===== src/rtl/cpu_ctrl_fsm.sv =====
// Multi-cycle control sequencer: fetch over imem req/ack, decode by
// instr[6:5], step EXEC/MEM/WB, update the 8-bit PC (incl. branches).
// Ports: clk, rst_n (sync, active low), run, imem_* (fetch handshake),
//   instr (IR), imm_data, alu_zero, alu_src_imm, dmem_* (data handshake),
//   reg_we, wb_sel_mem, pc, busy, fault (sticky timeout flag).
module cpu_ctrl_fsm #(
  parameter int unsigned TIMEOUT  = 15,
  parameter logic [7:0]  RESET_PC = 8'h00
) (
  input  logic        clk,
  input  logic        rst_n,
  input  logic        run,
  output logic        imem_req,
  output logic [7:0]  imem_addr,
  input  logic        imem_ack,
  input  logic [31:0] imem_rdata,
  output logic [31:0] instr,
  input  logic [7:0]  imm_data,
  input  logic        alu_zero,
  output logic        alu_src_imm,
  output logic        dmem_req,
  output logic        dmem_we,
  input  logic        dmem_ack,
  output logic        reg_we,
  output logic        wb_sel_mem,
  output logic [7:0]  pc,
  output logic        busy,
  output logic        fault
);

  typedef enum logic [2:0] {
    S_IDLE, S_FETCH, S_DECODE, S_EXEC,
    S_MEM, S_WB, S_ERROR
  } state_t;

  typedef enum logic [2:0] {
    C_LOAD, C_ALUI, C_STORE, C_RTYPE, C_BRANCH
  } cls_t;

  // Last count value that may still wait; one more
  // idle cycle means the count reaches TIMEOUT.
  localparam logic [7:0] TMO_LAST = 8'(TIMEOUT - 1);

  state_t      state, state_nx;
  cls_t        cls;
  logic [7:0]  pc_nx, cnt, cnt_nx;
  logic [31:0] instr_nx;
  logic        fault_nx;
  state_t      done_nx;

  assign imem_addr = pc;
  assign done_nx   = run ? S_FETCH : S_IDLE;

  // IR is stable from DECODE onwards, so the
  // class can be decoded straight from it.
  always_comb begin
    cls = C_ALUI;
    unique case (1'b1)
      instr[6:5] == 2'b00 &&  instr[4]: cls = C_LOAD;
      instr[6:5] == 2'b00 && !instr[4]: cls = C_ALUI;
      instr[6:5] == 2'b01:              cls = C_STORE;
      instr[6:5] == 2'b10:              cls = C_RTYPE;
      instr[6:5] == 2'b11:              cls = C_BRANCH;
    endcase
  end

  always_comb begin
    state_nx = state;
    pc_nx    = pc;
    instr_nx = instr;
    fault_nx = fault;
    cnt_nx   = cnt;
    case (state)
      S_IDLE: begin
        if (run) state_nx = S_FETCH;
      end
      S_FETCH: begin
        if (imem_ack) begin
          instr_nx = imem_rdata;
          state_nx = S_DECODE;
        end else if (cnt == TMO_LAST) begin
          state_nx = S_ERROR;
          fault_nx = 1'b1;
        end else begin
          cnt_nx = cnt + 8'd1;
        end
      end
      S_DECODE: state_nx = S_EXEC;
      S_EXEC: begin
        case (cls)
          C_LOAD, C_STORE: state_nx = S_MEM;
          C_BRANCH: begin
            pc_nx    = alu_zero ? pc + imm_data
                                : pc + 8'd1;
            state_nx = done_nx;
          end
          default: state_nx = S_WB;
        endcase
      end
      S_MEM: begin
        if (dmem_ack) begin
          if (cls == C_STORE) begin
            pc_nx    = pc + 8'd1;
            state_nx = done_nx;
          end else begin
            state_nx = S_WB;
          end
        end else if (cnt == TMO_LAST) begin
          state_nx = S_ERROR;
          fault_nx = 1'b1;
        end else begin
          cnt_nx = cnt + 8'd1;
        end
      end
      S_WB: begin
        pc_nx    = pc + 8'd1;
        state_nx = done_nx;
      end
      S_ERROR: state_nx = S_ERROR;
      default: state_nx = S_IDLE;
    endcase
    // Every state change restarts the wait count,
    // so FETCH/MEM always start counting from zero.
    if (state_nx != state) cnt_nx = 8'd0;
  end

  always_ff @(posedge clk) begin
    if (!rst_n) begin
      state       <= S_IDLE;
      pc          <= RESET_PC;
      instr       <= 32'd0;
      cnt         <= 8'd0;
      fault       <= 1'b0;
      imem_req    <= 1'b0;
      alu_src_imm <= 1'b0;
      dmem_req    <= 1'b0;
      dmem_we     <= 1'b0;
      reg_we      <= 1'b0;
      wb_sel_mem  <= 1'b0;
      busy        <= 1'b0;
    end else begin
      state       <= state_nx;
      pc          <= pc_nx;
      instr       <= instr_nx;
      cnt         <= cnt_nx;
      fault       <= fault_nx;
      // Outputs are registered copies of what the
      // next state drives.
      imem_req    <= state_nx == S_FETCH;
      alu_src_imm <= state_nx == S_EXEC
                     && cls != C_RTYPE;
      dmem_req    <= state_nx == S_MEM;
      dmem_we     <= state_nx == S_MEM
                     && cls == C_STORE;
      reg_we      <= state_nx == S_WB;
      wb_sel_mem  <= state_nx == S_WB
                     && cls == C_LOAD;
      busy        <= state_nx != S_IDLE
                     && state_nx != S_ERROR;
    end
  end

endmodule

===== config.mk =====
export PLATFORM = asap7
export DESIGN_NAME = cpu_ctrl_fsm
export DESIGN_NICKNAME = d
export VERILOG_FILES = /design/src/rtl/cpu_ctrl_fsm.sv
export SDC_FILE = /design/constraint.sdc
export NUM_CORES = 1
export LEC_CHECK = 0
export BUFFER_PORTS_ARGS = -buffer_cell BUFx2_ASAP7_75t_R
export CAP_MARGIN = 30
export CORE_MARGIN = 1.5
export CORE_UTILIZATION = 40
export CORNER = TC
export CTS_CLUSTER_DIAMETER = 10
export DETAILED_ROUTE_END_ITERATION = 8
export PLACE_DENSITY = 0.66
export REMOVE_ABC_BUFFERS = 1
export SETUP_SLACK_MARGIN = 20.0
export SYNTH_ARGS = -nofsm -noshare
export SYNTH_HDL_FRONTEND = slang
export SYNTH_SLANG_ARGS = --single-unit

===== constraint.sdc =====
# times in ps, capacitances in fF
create_clock -name clk -period 610 [get_ports clk]
set_input_delay 30.5 -clock clk [delete_from_list [all_inputs] [get_ports clk]]
set_output_delay 30.5 -clock clk [all_outputs]
set_load 1 [all_outputs]

# [After elaboration in Yosys (flattened, before gate mapping)]
# Cells that the tools add are included.
[totals] input_bits=46 wordCells=80 ff_bits=59 output_inout_bits=56
[classes] addsub=3 reduce_logical=18 eq_ne=24 muxes=22 bitwise_logic=1
[ops] op="8-bit two-way mux" n=7
[ops] op="8-bit one-hot mux with 3 select lines" n=1
[ops] op="3-bit one-hot mux with 7 select lines" n=1
[ops] op="3-bit equality test (second input constant)" n=6
[ops] op="8-bit by 1-bit adder with 8-bit output (second input constant)" n=2
[ops] op="8-bit one-hot mux with 2 select lines" n=1
[ops] op="3-bit two-way mux" n=5
[ops] op="3-bit one-hot mux with 5 select lines" n=1
[ops] op="3-bit by 2-bit equality test with 1-bit output (second input constant)" n=4
[ops] op="2-bit inequality test (second input constant)" n=5
[ops] op="8-bit adder" n=1
[ops] op="8-bit by 4-bit equality test with 1-bit output (second input constant)" n=1
[ops] op="3-bit by 1-bit equality test with 1-bit output (second input constant)" n=2
[ops] op="1-bit logical AND" n=6
[ops] op="3-bit zero test" n=2
[ops] op="3-bit one-hot mux with 2 select lines" n=1
[ops] op="3-bit nonzero test" n=2
[ops] op="2-bit equality test (second input constant)" n=2
[ops] op="1-bit two-way mux" n=4
[ops] op="4-bit AND reduction" n=1
[ops] op="2-bit OR reduction" n=2
[ops] op="3-bit by 2-bit inequality test with 1-bit output (second input constant)" n=1
[ops] op="3-bit inequality test" n=1
[ops] op="3-bit inequality test (second input constant)" n=1
[ops] op="other kinds (8)" n=8

# [Longest topological paths before layout]
# Gate-level depths: netlist (run 1).
[logic_depth] ltp_word=9 depth_mapped=12 mapped_depth_nobuf=10

# [Least setup slack after synthesis (run 1)]
# OpenSTA, ideal clock, no wires.
[synth_path] kind="flip-flop to flip-flop" from="register pc[1] (netlist: imem_addr[1])" to="register pc[6] (netlist: imem_addr[6])" setup_ps=17.1 required_time_ps=592.9 period_less_slack_ps=356.0 path_slack_ps=254.0 path_buffers=1 arrival_ps=338.8 path_stages_with_launch=12 cell_sequence="DFFHQNx1 INVx1 AOI22x1 OA211x2 OR5x1 BUFx3 FAx1 XOR2x2 NAND2x1 AO21x1 XNOR2x2 AND2x2"
[synth_between] elab_chain_len=4 word_cells_on_any_way=7 cone_classes="2 x add/sub; 5 x mux"
[synth_lines] element="start, declared" line="26" source="output logic [7:0] pc,"
[synth_lines] element="start signal, assigned" line="143" source="pc <= pc_nx;"
[synth_lines] element="8-bit by 1-bit adder with 8-bit output / 8-bit adder (equally long branches)"
[synth_lines] element="8-bit two-way mux (on tied branches)" line="102, 93"
[synth_lines] element="8-bit two-way mux (on tied branches)" line="101, 90"
[synth_lines] element="8-bit one-hot mux with 3 select lines *" line="73" source="case (state)"
# Mark *: on every way between the ends. The rest lies on a longest branch, timed or not. The select of a mux whose other input is x is not followed.
# A chain may end at the register's enable or synchronous reset.

# [Final worst setup path (run 1)]
[layout_path] from="register state[0]" to="register cnt[7]"
[layout_between] elab_chain_len=5 word_cells_on_any_way=19 cone_classes="9 x eq/ne; 6 x mux; 4 x reduce/logical"
[layout_lines] element="start, declared" line="44" source="state_t state, state_nx;"
[layout_lines] element="start signal, assigned" line="142" source="state <= state_nx;"
[layout_lines] element="3-bit two-way mux" line="81, 108"
[layout_lines] element="3-bit two-way mux (on tied branches)" line="101, 78"
[layout_lines] element="3-bit one-hot mux with 7 select lines" line="73"
[layout_lines] element="3-bit inequality test" line="124" source="if (state_nx != state) cnt_nx = 8'd0;"
[layout_lines] element="2-bit OR reduction (no source line)"
[layout_lines] element="end signal, assigned" line="145" source="cnt <= cnt_nx;"
[layout_lines] element="end, declared" line="46" source="logic [7:0] pc_nx, cnt, cnt_nx;"
# Parallel ways exist; a longest one is shown, timed or not.

==> summary.json, run 1 <==
{
  "die": {
    "dieWidth_um": 13.7,
    "design.portCount": 102,
    "placementRows": 39,
    "coreArea_um2": 113,
    "design.die.area_um2": 188,
    "die_h_um": 13.7,
    "initial_utilization": 0.409
  },
  "grt": {
    "grt_overflow_total": 0,
    "grt_usage": 0.0620,
    "grt_pass1_vias": 3400,
    "first_pass_grt_wire_length_um": 1560,
    "grt_start_max_net_pins": 65
  },
  "detailed_routing": {
    "drt-pass1-iter-count": 2,
    "detailroute.wirelength.m4_um": 81,
    "ant_nets": 0,
    "dr_wl_m3_um": 463,
    "avgViaCountPerCell": 6.25,
    "wire_length_per_cell_um": 1.70,
    "drc": 0,
    "drt-total-wl_um": 959,
    "drt_iter0_drc": 93,
    "m2Wirelength_um": 342,
    "routed-via-count": 3524
  },
  "finish": {
    "insertedDiodeCount": 0,
    "layout_commonest_cell": "BUFx2",
    "nFillCells": 576,
    "final_area_um2": 58.3,
    "num-nets-final": 529,
    "growth_of_design_area_from_synthesis_to_finish_pct": 26.7,
    "mostFrequentLayoutCells": "133 x BUFx2, 59 x DFFHQNx1, 57 x INVx1",
    "layout-drive-gt1-share": 0.556,
    "final_non_filler_cells": 564,
    "layout.area.seq_um2": 17.2,
    "multiInputGateArea_um2": 23.4
  },
  "placed_design": {
    "place.port_buffers": 101,
    "post-place-ws_ps": 223,
    "gpl_congestion": 0.527,
    "detailed_place_hpwl_um": 701,
    "dpl_cell_area_um2": 53.3,
    "dp_cells": 516
  },
  "clock_network": {
    "postCtsResizedCells": 0,
    "total_cts_buffers": 9,
    "clk-insertion-delay-late_ps": 63,
    "cts-root-buf": "BUFx4",
    "clock_tree.buffer_depth": 2,
    "post_cts.repair.setup_buffers": 0,
    "h_tree_depth": 3,
    "clkTransAtPathRegs_ps": 24,
    "cts-hold-fix-buffers": 32,
    "cts_sink_cnt": 59,
    "cts_tree": "built"
  },
  "critical_path": {
    "critical_path_class": "reg -> reg",
    "timing.critical_path.required_ps": 662,
    "worst_setup_path_end_kind": "flip-flop",
    "worstPathMaxFanout": 15,
    "timing.critical_path.slowest_cell_delay_ps": 102,
    "critical_path.startpoint_type": "flip-flop",
    "timing.critical_path.cells": "INVx2, OR3x2, AO211x2, OR4x2, OR5x1, XOR2x2, AND2x4",
    "cp_data_arrival_time_ps": 444,
    "timing.critical_path.slowest_stage_cell": "DFFHQNx1"
  },
  "sta": {
    "timing.max_slew.rel_slack": 0.276,
    "timing.clock.skew_ps": 4.55,
    "timing.final.crit_share": 0.642,
    "fin_hold_ws_ps": 13.9,
    "hold_viol": 0,
    "peak_clock_frequency_supported_by_timing_mhz": 2550,
    "rsz0062_at_grt": "no",
    "finalCriticalPeriod_ps": 392,
    "timing.setup.tns_ps": 0,
    "slew_violations": 0,
    "report.final.setup_viol": 0,
    "setup_ws_ps": 218,
    "tightestPinTransition_ps": 232
  },
  "synth": {
    "post_synthesis_instance_area_um2": 46.0,
    "yosysUniqueCellTypes": 39,
    "synthesis.instances": 365,
    "synth.yosys.warnings": 1,
    "synth_seq_cells": 59,
    "avgSynthCellArea_um2": 0.126,
    "yosysSeqAreaShare": 0.374
  },
  "status": {
    "status": "completed"
  },
  "run": {
    "drv.max_cap_violation_count": 0
  },
  "worst_hold_path": {
    "worstHoldPathType": "in -> reg"
  },
  "pwr": {
    "power.static_leakage_nw": 56.6,
    "irDropWorstVdd_v": 0.00361,
    "power.density_cell_area_mw_per_mm2": 5400
  }
}
[registers in the layout, indices dropped and copies added, names as in the netlist]
register / cells
dmem_we: 1
reg_we: 1
cnt: 8
busy: 1
wb_sel_mem: 1
dmem_req: 1
instr: 32
imem_addr: 8
imem_req: 1
fault: 1
alu_src_imm: 1
state: 3
[routing by layer]
metal / GRT usage / share of wire / vias to the layer above
M7: 0 / 0 / -
M6: 0 / 0 / 0
M5: 0.0347 / 0.074 / 0
M4: 0.0309 / 0.084 / 76
M3: 0.121 / 0.48 / 181
M2: 0.118 / 0.36 / 1837
M1: - / - / 1430
[power breakdown]
part / total (mW) / leakage (nW) / switching, mW / internal [mW]
clock network: 0.129 / 3.70 / 0.0460 / 0.0828
registers: 0.131 / 13.1 / 0.00645 / 0.124
logic: 0.0553 / 39.8 / 0.0247 / 0.0306
total: 0.315 / 56.6 / 0.0771 / 0.238
[area by class of cell]
| class | instances | share of cell area |
|---|---|---|
| clock buffers | 14 | 0.0423 |
| clock inverters | 2 | 0.00300 |
| inverters | 63 | 0.0505 |
| multi-input cells | 214 | 0.402 |
| flip-flops and latches | 59 | 0.295 |
| well taps | 78 | 0.0390 |
| repair buffers | 134 | 0.168 |
[cells by family (layout without fill, tap and decap cells)]
logic type	after synthesis	count (layout)	synth area share
flip-flops	59	59	0.374
XOR/XNOR	17	17	0.0596
AND/OR/NAND/NOR	108	108	0.223
AO/OA/AOI/OAI	84	84	0.209
buffers and inverters	92	213	0.117
adder cells (fa/ha/maj)	5	5	0.0174
[synth_stat cells]
| cell | instances | share of area |
|---|---|---|
| BUFx12f | 1 | 0.0057 |
| DFFHQNx1 | 59 | 0.37 |
| AND3x2 | 7 | 0.016 |
| INVx1 | 57 | 0.054 |
| INVx8 | 1 | 0.0032 |
| OR3x2 | 1 | 0.0022 |
| XNOR2x2 | 13 | 0.045 |
| AND3x1 | 8 | 0.015 |
| XNOR2x1 | 1 | 0.0038 |
| AOI211x1 | 3 | 0.011 |
| MAJx2 | 3 | 0.0086 |
| OR4x2 | 3 | 0.0076 |
| AND4x2 | 2 | 0.0051 |
| NAND3x1 | 1 | 0.0035 |
| BUFx6f | 1 | 0.0032 |
| OA211x2 | 44 | 0.11 |
| NOR2x1 | 5 | 0.0095 |
| BUFx2 | 24 | 0.038 |
| AO21x1 | 12 | 0.023 |
| AOI22x1 | 2 | 0.0063 |
| OAI21x1 | 3 | 0.0076 |
| INVx2 | 4 | 0.0051 |
| AND4x1 | 1 | 0.0022 |
| OA21x2 | 15 | 0.033 |
| OR5x1 | 2 | 0.0051 |
| BUFx3 | 3 | 0.0057 |
| AO211x2 | 1 | 0.0051 |
| AOI21x1 | 2 | 0.0051 |
| AO221x1 | 2 | 0.0063 |
| INVx3 | 1 | 0.0016 |
| OR3x1 | 6 | 0.011 |
| XOR2x2 | 3 | 0.010 |
| AND2x4 | 5 | 0.016 |
| FAx1 | 2 | 0.0089 |
| OR2x2 | 3 | 0.0057 |
| NAND2x1 | 43 | 0.082 |
| AND5x1 | 1 | 0.0025 |
| OR4x1 | 6 | 0.013 |
| AND2x2 | 14 | 0.027 |
[critical path: cells and delay by family, from the launching register on]
family	cells	cell delay, ps
flops	1	102
compound gates	1	34
simple gates	4	173
xor+xnor	1	38
buf+inv	1	33
[path summary, 6_finish.rpt]
path	startpoint	endpoint	cells after the start	slack, ps
hold reg to reg	fault$_SDFFE_PN0P_	fault$_SDFFE_PN0P_	2	69
setup / recovery	state[0]$_SDFF_PN0_	cnt[7]$_SDFFE_PP0P_	7	218
setup reg to reg	state[0]$_SDFF_PN0_	cnt[7]$_SDFFE_PP0P_	7	218
hold / removal	imem_rdata[10]	instr[10]$_SDFFE_PN0P_	3	14
[metrics by stage]
stage | utilization | power, mW
4_1_cts | 0.518 | 0.316
3_5_place_dp | 0.474 | 0.187
2_1_floorplan | - | 0.171
5_1_grt | 0.518 | 0.324
3_3_place_gp | 0.474 | 0.187
6_report | 0.518 | 0.315
(Power assumes the default switching activity.)
==> run 2: changes to the inputs <==
clock period = 400 ps   (was 610 ps; I/O delays follow)
==> run 2 against run 1 <==
Against the previous run: total power up 42%; cell count is 5.3% higher; worst hold slack worse by 9.4 ps; register-to-register slack worse by 180 ps; via count up 1.4%; highest routed layer unchanged; fmax grew 7.4%; largest power group unchanged; first-iteration DRC count grew 2.2%; wire length rose by 5.2%; sequential power up 52%; global-route usage is 0.090 points higher; clock power up 22%; worst setup slack lost 180 ps.
==> summary.json, run 2 (synthesis gave the netlist of run 1 again) <==
{
  "grt": {
    "grt_usage": {"value": 0.0629, "change": "+0.000896"},
    "first_pass_grt_wire_length": {"value": 1540, "unit": "um", "change": "-1.1%"},
    "grt_start_max_net_pins": {"value": 65, "change": "unchanged"},
    "grt_pass1_vias": {"value": 3406, "change": "+0.18%"},
    "grt_overflow_total": {"value": 0, "change": "unchanged"}
  },
  "critical_path": {
    "worst_setup_path_endpoint": "cnt[7]$_SDFFE_PP0P_",
    "critical_path_class": "reg -> reg",
    "worst_r2r_endpoint": "cnt[7]$_SDFFE_PP0P_",
    "rrSetupSlack": {"value": 35, "unit": "ps", "change": "-183 ps"},
    "critical_path.startpoint_type": "flip-flop",
    "cp_data_arrival_time": {"value": 415, "unit": "ps", "change": "-29 ps"},
    "worstPathMaxFanout": {"value": 9, "change": "-6"},
    "r2r_worst_path_depth": {"value": 7, "change": "unchanged"},
    "worst_r2r_start": "state[2]$_SDFF_PN0_",
    "worst_setup_path_end_kind": "flip-flop",
    "timing.critical_path.required": {"value": 451, "unit": "ps", "change": "-212 ps"},
    "worstSetupStartpoint": "state[2]$_SDFF_PN0_"
  },
  "sta": {
    "hold_viol": {"value": 0, "change": "unchanged"},
    "timing.clock.skew": {"value": 4.61, "unit": "ps", "change": "+0.0586 ps"},
    "finalCriticalPeriod": {"value": 365, "unit": "ps", "change": "-26.9 ps"},
    "rsz0062_at_grt": "no",
    "timing.final.crit_share": {"value": 0.912, "change": "+0.270"},
    "timing.max_slew.rel_slack": {"value": 0.540, "change": "+0.264"},
    "slew_violations": {"value": 0, "change": "unchanged"},
    "report.final.setup_viol": {"value": 0, "change": "unchanged"},
    "tightestPinTransition": {"value": 147, "unit": "ps", "change": "-84.6 ps"},
    "peak_clock_frequency_supported_by_timing": {"value": 2740, "unit": "MHz", "change": "+7.4%"}
  },
  "detailed_routing": {
    "ant_nets": {"value": 0, "change": "unchanged"},
    "routed-via-count": {"value": 3574, "change": "+1.4%"},
    "detailroute.wirelength.m4": {"value": 79, "unit": "um", "change": "-2.5%"},
    "drt-total-wl": {"value": 1010, "unit": "um", "change": "+5.2%"},
    "drc": {"value": 0, "change": "unchanged"},
    "drt_iter0_drc": {"value": 95, "change": "+2.2%"},
    "dr_wl_m3": {"value": 498, "unit": "um", "change": "+7.6%"},
    "drt-pass1-iter-count": {"value": 4, "change": "+2"},
    "avgViaCountPerCell": {"value": 6.02, "change": "-3.7%"},
    "m2Wirelength": {"value": 353, "unit": "um", "change": "+3.2%"},
    "wire_length_per_cell": {"value": 1.70, "unit": "um", "change": "-0.10%"}
  },
  "finish": {
    "num-nets-final": {"value": 559, "change": "+5.7%"},
    "layout-drive-gt1-share": {"value": 0.581, "change": "+0.0258"},
    "largest_reg_flops": {"value": 32, "change": "unchanged"},
    "regMostFlops": "instr",
    "insertedDiodeCount": {"value": 0, "change": "unchanged"},
    "nFillCells": {"value": 582, "change": "+1.0%"},
    "mostFrequentLayoutCells": "160 x BUFx2, 59 x DFFHQNx1, 57 x INVx1",
    "final_area": {"value": 60.2, "unit": "um2", "change": "+3.3%"},
    "growth_of_design_area_from_synthesis_to_finish_pct": 30.8,
    "layout_commonest_cell": "BUFx2",
    "post-route-util": {"value": 0.535, "change": "+0.0168"},
    "final_non_filler_cells": {"value": 594, "change": "+5.3%"}
  },
  "worst_hold_path": {
    "worstHoldPathType": "in -> reg",
    "hold_path_cell_cnt": {"value": 3, "change": "unchanged"}
  },
  "clock_network": {
    "h_tree_depth": {"value": 3, "change": "unchanged"},
    "clkTransAtPathRegs": {"value": 23, "unit": "ps", "change": "about the same"},
    "cts_sink_cnt": {"value": 59, "change": "unchanged"},
    "clk-insertion-delay-late": {"value": 63, "unit": "ps", "change": "about the same"},
    "postCtsResizedCells": {"value": 0, "change": "unchanged"},
    "cts_tree": "built",
    "cts-root-buf": "BUFx4",
    "post_cts.repair.setup_buffers": {"value": 0, "change": "unchanged"},
    "clock_tree.buffer_depth": {"value": 2, "change": "unchanged"},
    "total_cts_buffers": {"value": 9, "change": "unchanged"}
  },
  "die": {
    "initial_utilization": {"value": 0.409, "change": "unchanged"},
    "coreArea": {"value": 113, "unit": "um2", "change": "unchanged"},
    "die_h": {"value": 13.7, "unit": "um", "change": "unchanged"},
    "dieWidth": {"value": 13.7, "unit": "um", "change": "unchanged"},
    "design.portCount": {"value": 102, "change": "unchanged"},
    "placementRows": {"value": 39, "change": "unchanged"},
    "design.die.area": {"value": 188, "unit": "um2", "change": "unchanged"}
  },
  "pwr": {
    "power.static_leakage": {"value": 58.1, "unit": "nW", "change": "+2.7%"},
    "power.density_cell_area": {"value": 7420, "unit": "mW/mm2", "change": "+37%"},
    "irDropWorstVdd": {"value": 0.00366, "unit": "V", "change": "+1.4%"}
  },
  "run": {
    "drv.max_cap_violation_count": {"value": 0, "change": "unchanged"}
  },
  "placed_design": {
    "dpl_cell_area": {"value": 53.6, "unit": "um2", "change": "+0.60%"},
    "place.port_buffers": {"value": 101, "change": "unchanged"},
    "detailed_place_hpwl": {"value": 720, "unit": "um", "change": "+2.6%"},
    "gpl_congestion": {"value": 0.532, "change": "+1.1%"},
    "dp_cells": {"value": 519, "change": "+0.58%"}
  },
  "status": {
    "status": "completed"
  }
}
run 2: how the worst min path moves through the flow:
stage,from,to,slack (ps)
final,imem_rdata[6],instr[6]$_SDFFE_PN0P_,4
after global routing,imem_rdata[30],instr[30]$_SDFFE_PN0P_,-0.6
after CTS,imem_rdata[12],instr[12]$_SDFFE_PN0P_,0.05
after detailed placement,imem_rdata[2],instr[2]$_SDFFE_PN0P_,56
after global placement,imem_rdata[19],instr[19]$_SDFFE_PN0P_,56
after floorplan,rst_n,busy$_SDFF_PN0_,23
run 2: cell type report:
type	count	area, um2	area share
clock inverter	5	0.685	0.0114
inverter	63	2.95	0.0489
tap	78	2.27	0.0378
multi-input combinational	214	23.4	0.390
timing repair buffer	164	12.1	0.201
clock buffer	11	1.56	0.0259
sequential	59	17.2	0.286
run 2: power by group:
group / switching [mW] / internal (mW)
clock network: 0.0758 / 0.0827
registers: 0.00901 / 0.190
logic: 0.0398 / 0.0499
run 2: layer usage:
metal / up-vias / share of wire / global-route usage
M1: 1489 / - / -
M2: 1842 / 0.35 / 0.119
M3: 163 / 0.49 / 0.124
M4: 80 / 0.078 / 0.0270
M5: 0 / 0.078 / 0.0390
M6: 0 / 0 / 0
M7: - / 0 / 0
run 2: stage by stage:
step	hold WS, ps	total power [mW]	worst slack [ps]	TNS [ps]
2_1_floorplan	23.1	0.261	-77.0	-1109
3_3_place_gp	55.6	0.285	41.7	0
3_5_place_dp	55.9	0.286	35.8	0
4_1_cts	0.0537	0.445	35.7	0
5_1_grt	-0.601	0.462	25.7	0
6_report	4.50	0.447	35.1	0
run 2: timing repair:
action | in CTS | in global routing
hold buffers | 32 | 27
endpoints found under the hold margin | 32 | 27
endpoints found under the setup margin | 0 | 0
run 2: worst max-delay path, stage by stage (launching register included):
cell and delay, ps:
DFFHQNx1 95, INVx8 20, OR3x1 33, AO211x2 35
OR4x2 58, OR5x1 55, XOR2x2 38, AND2x4 18
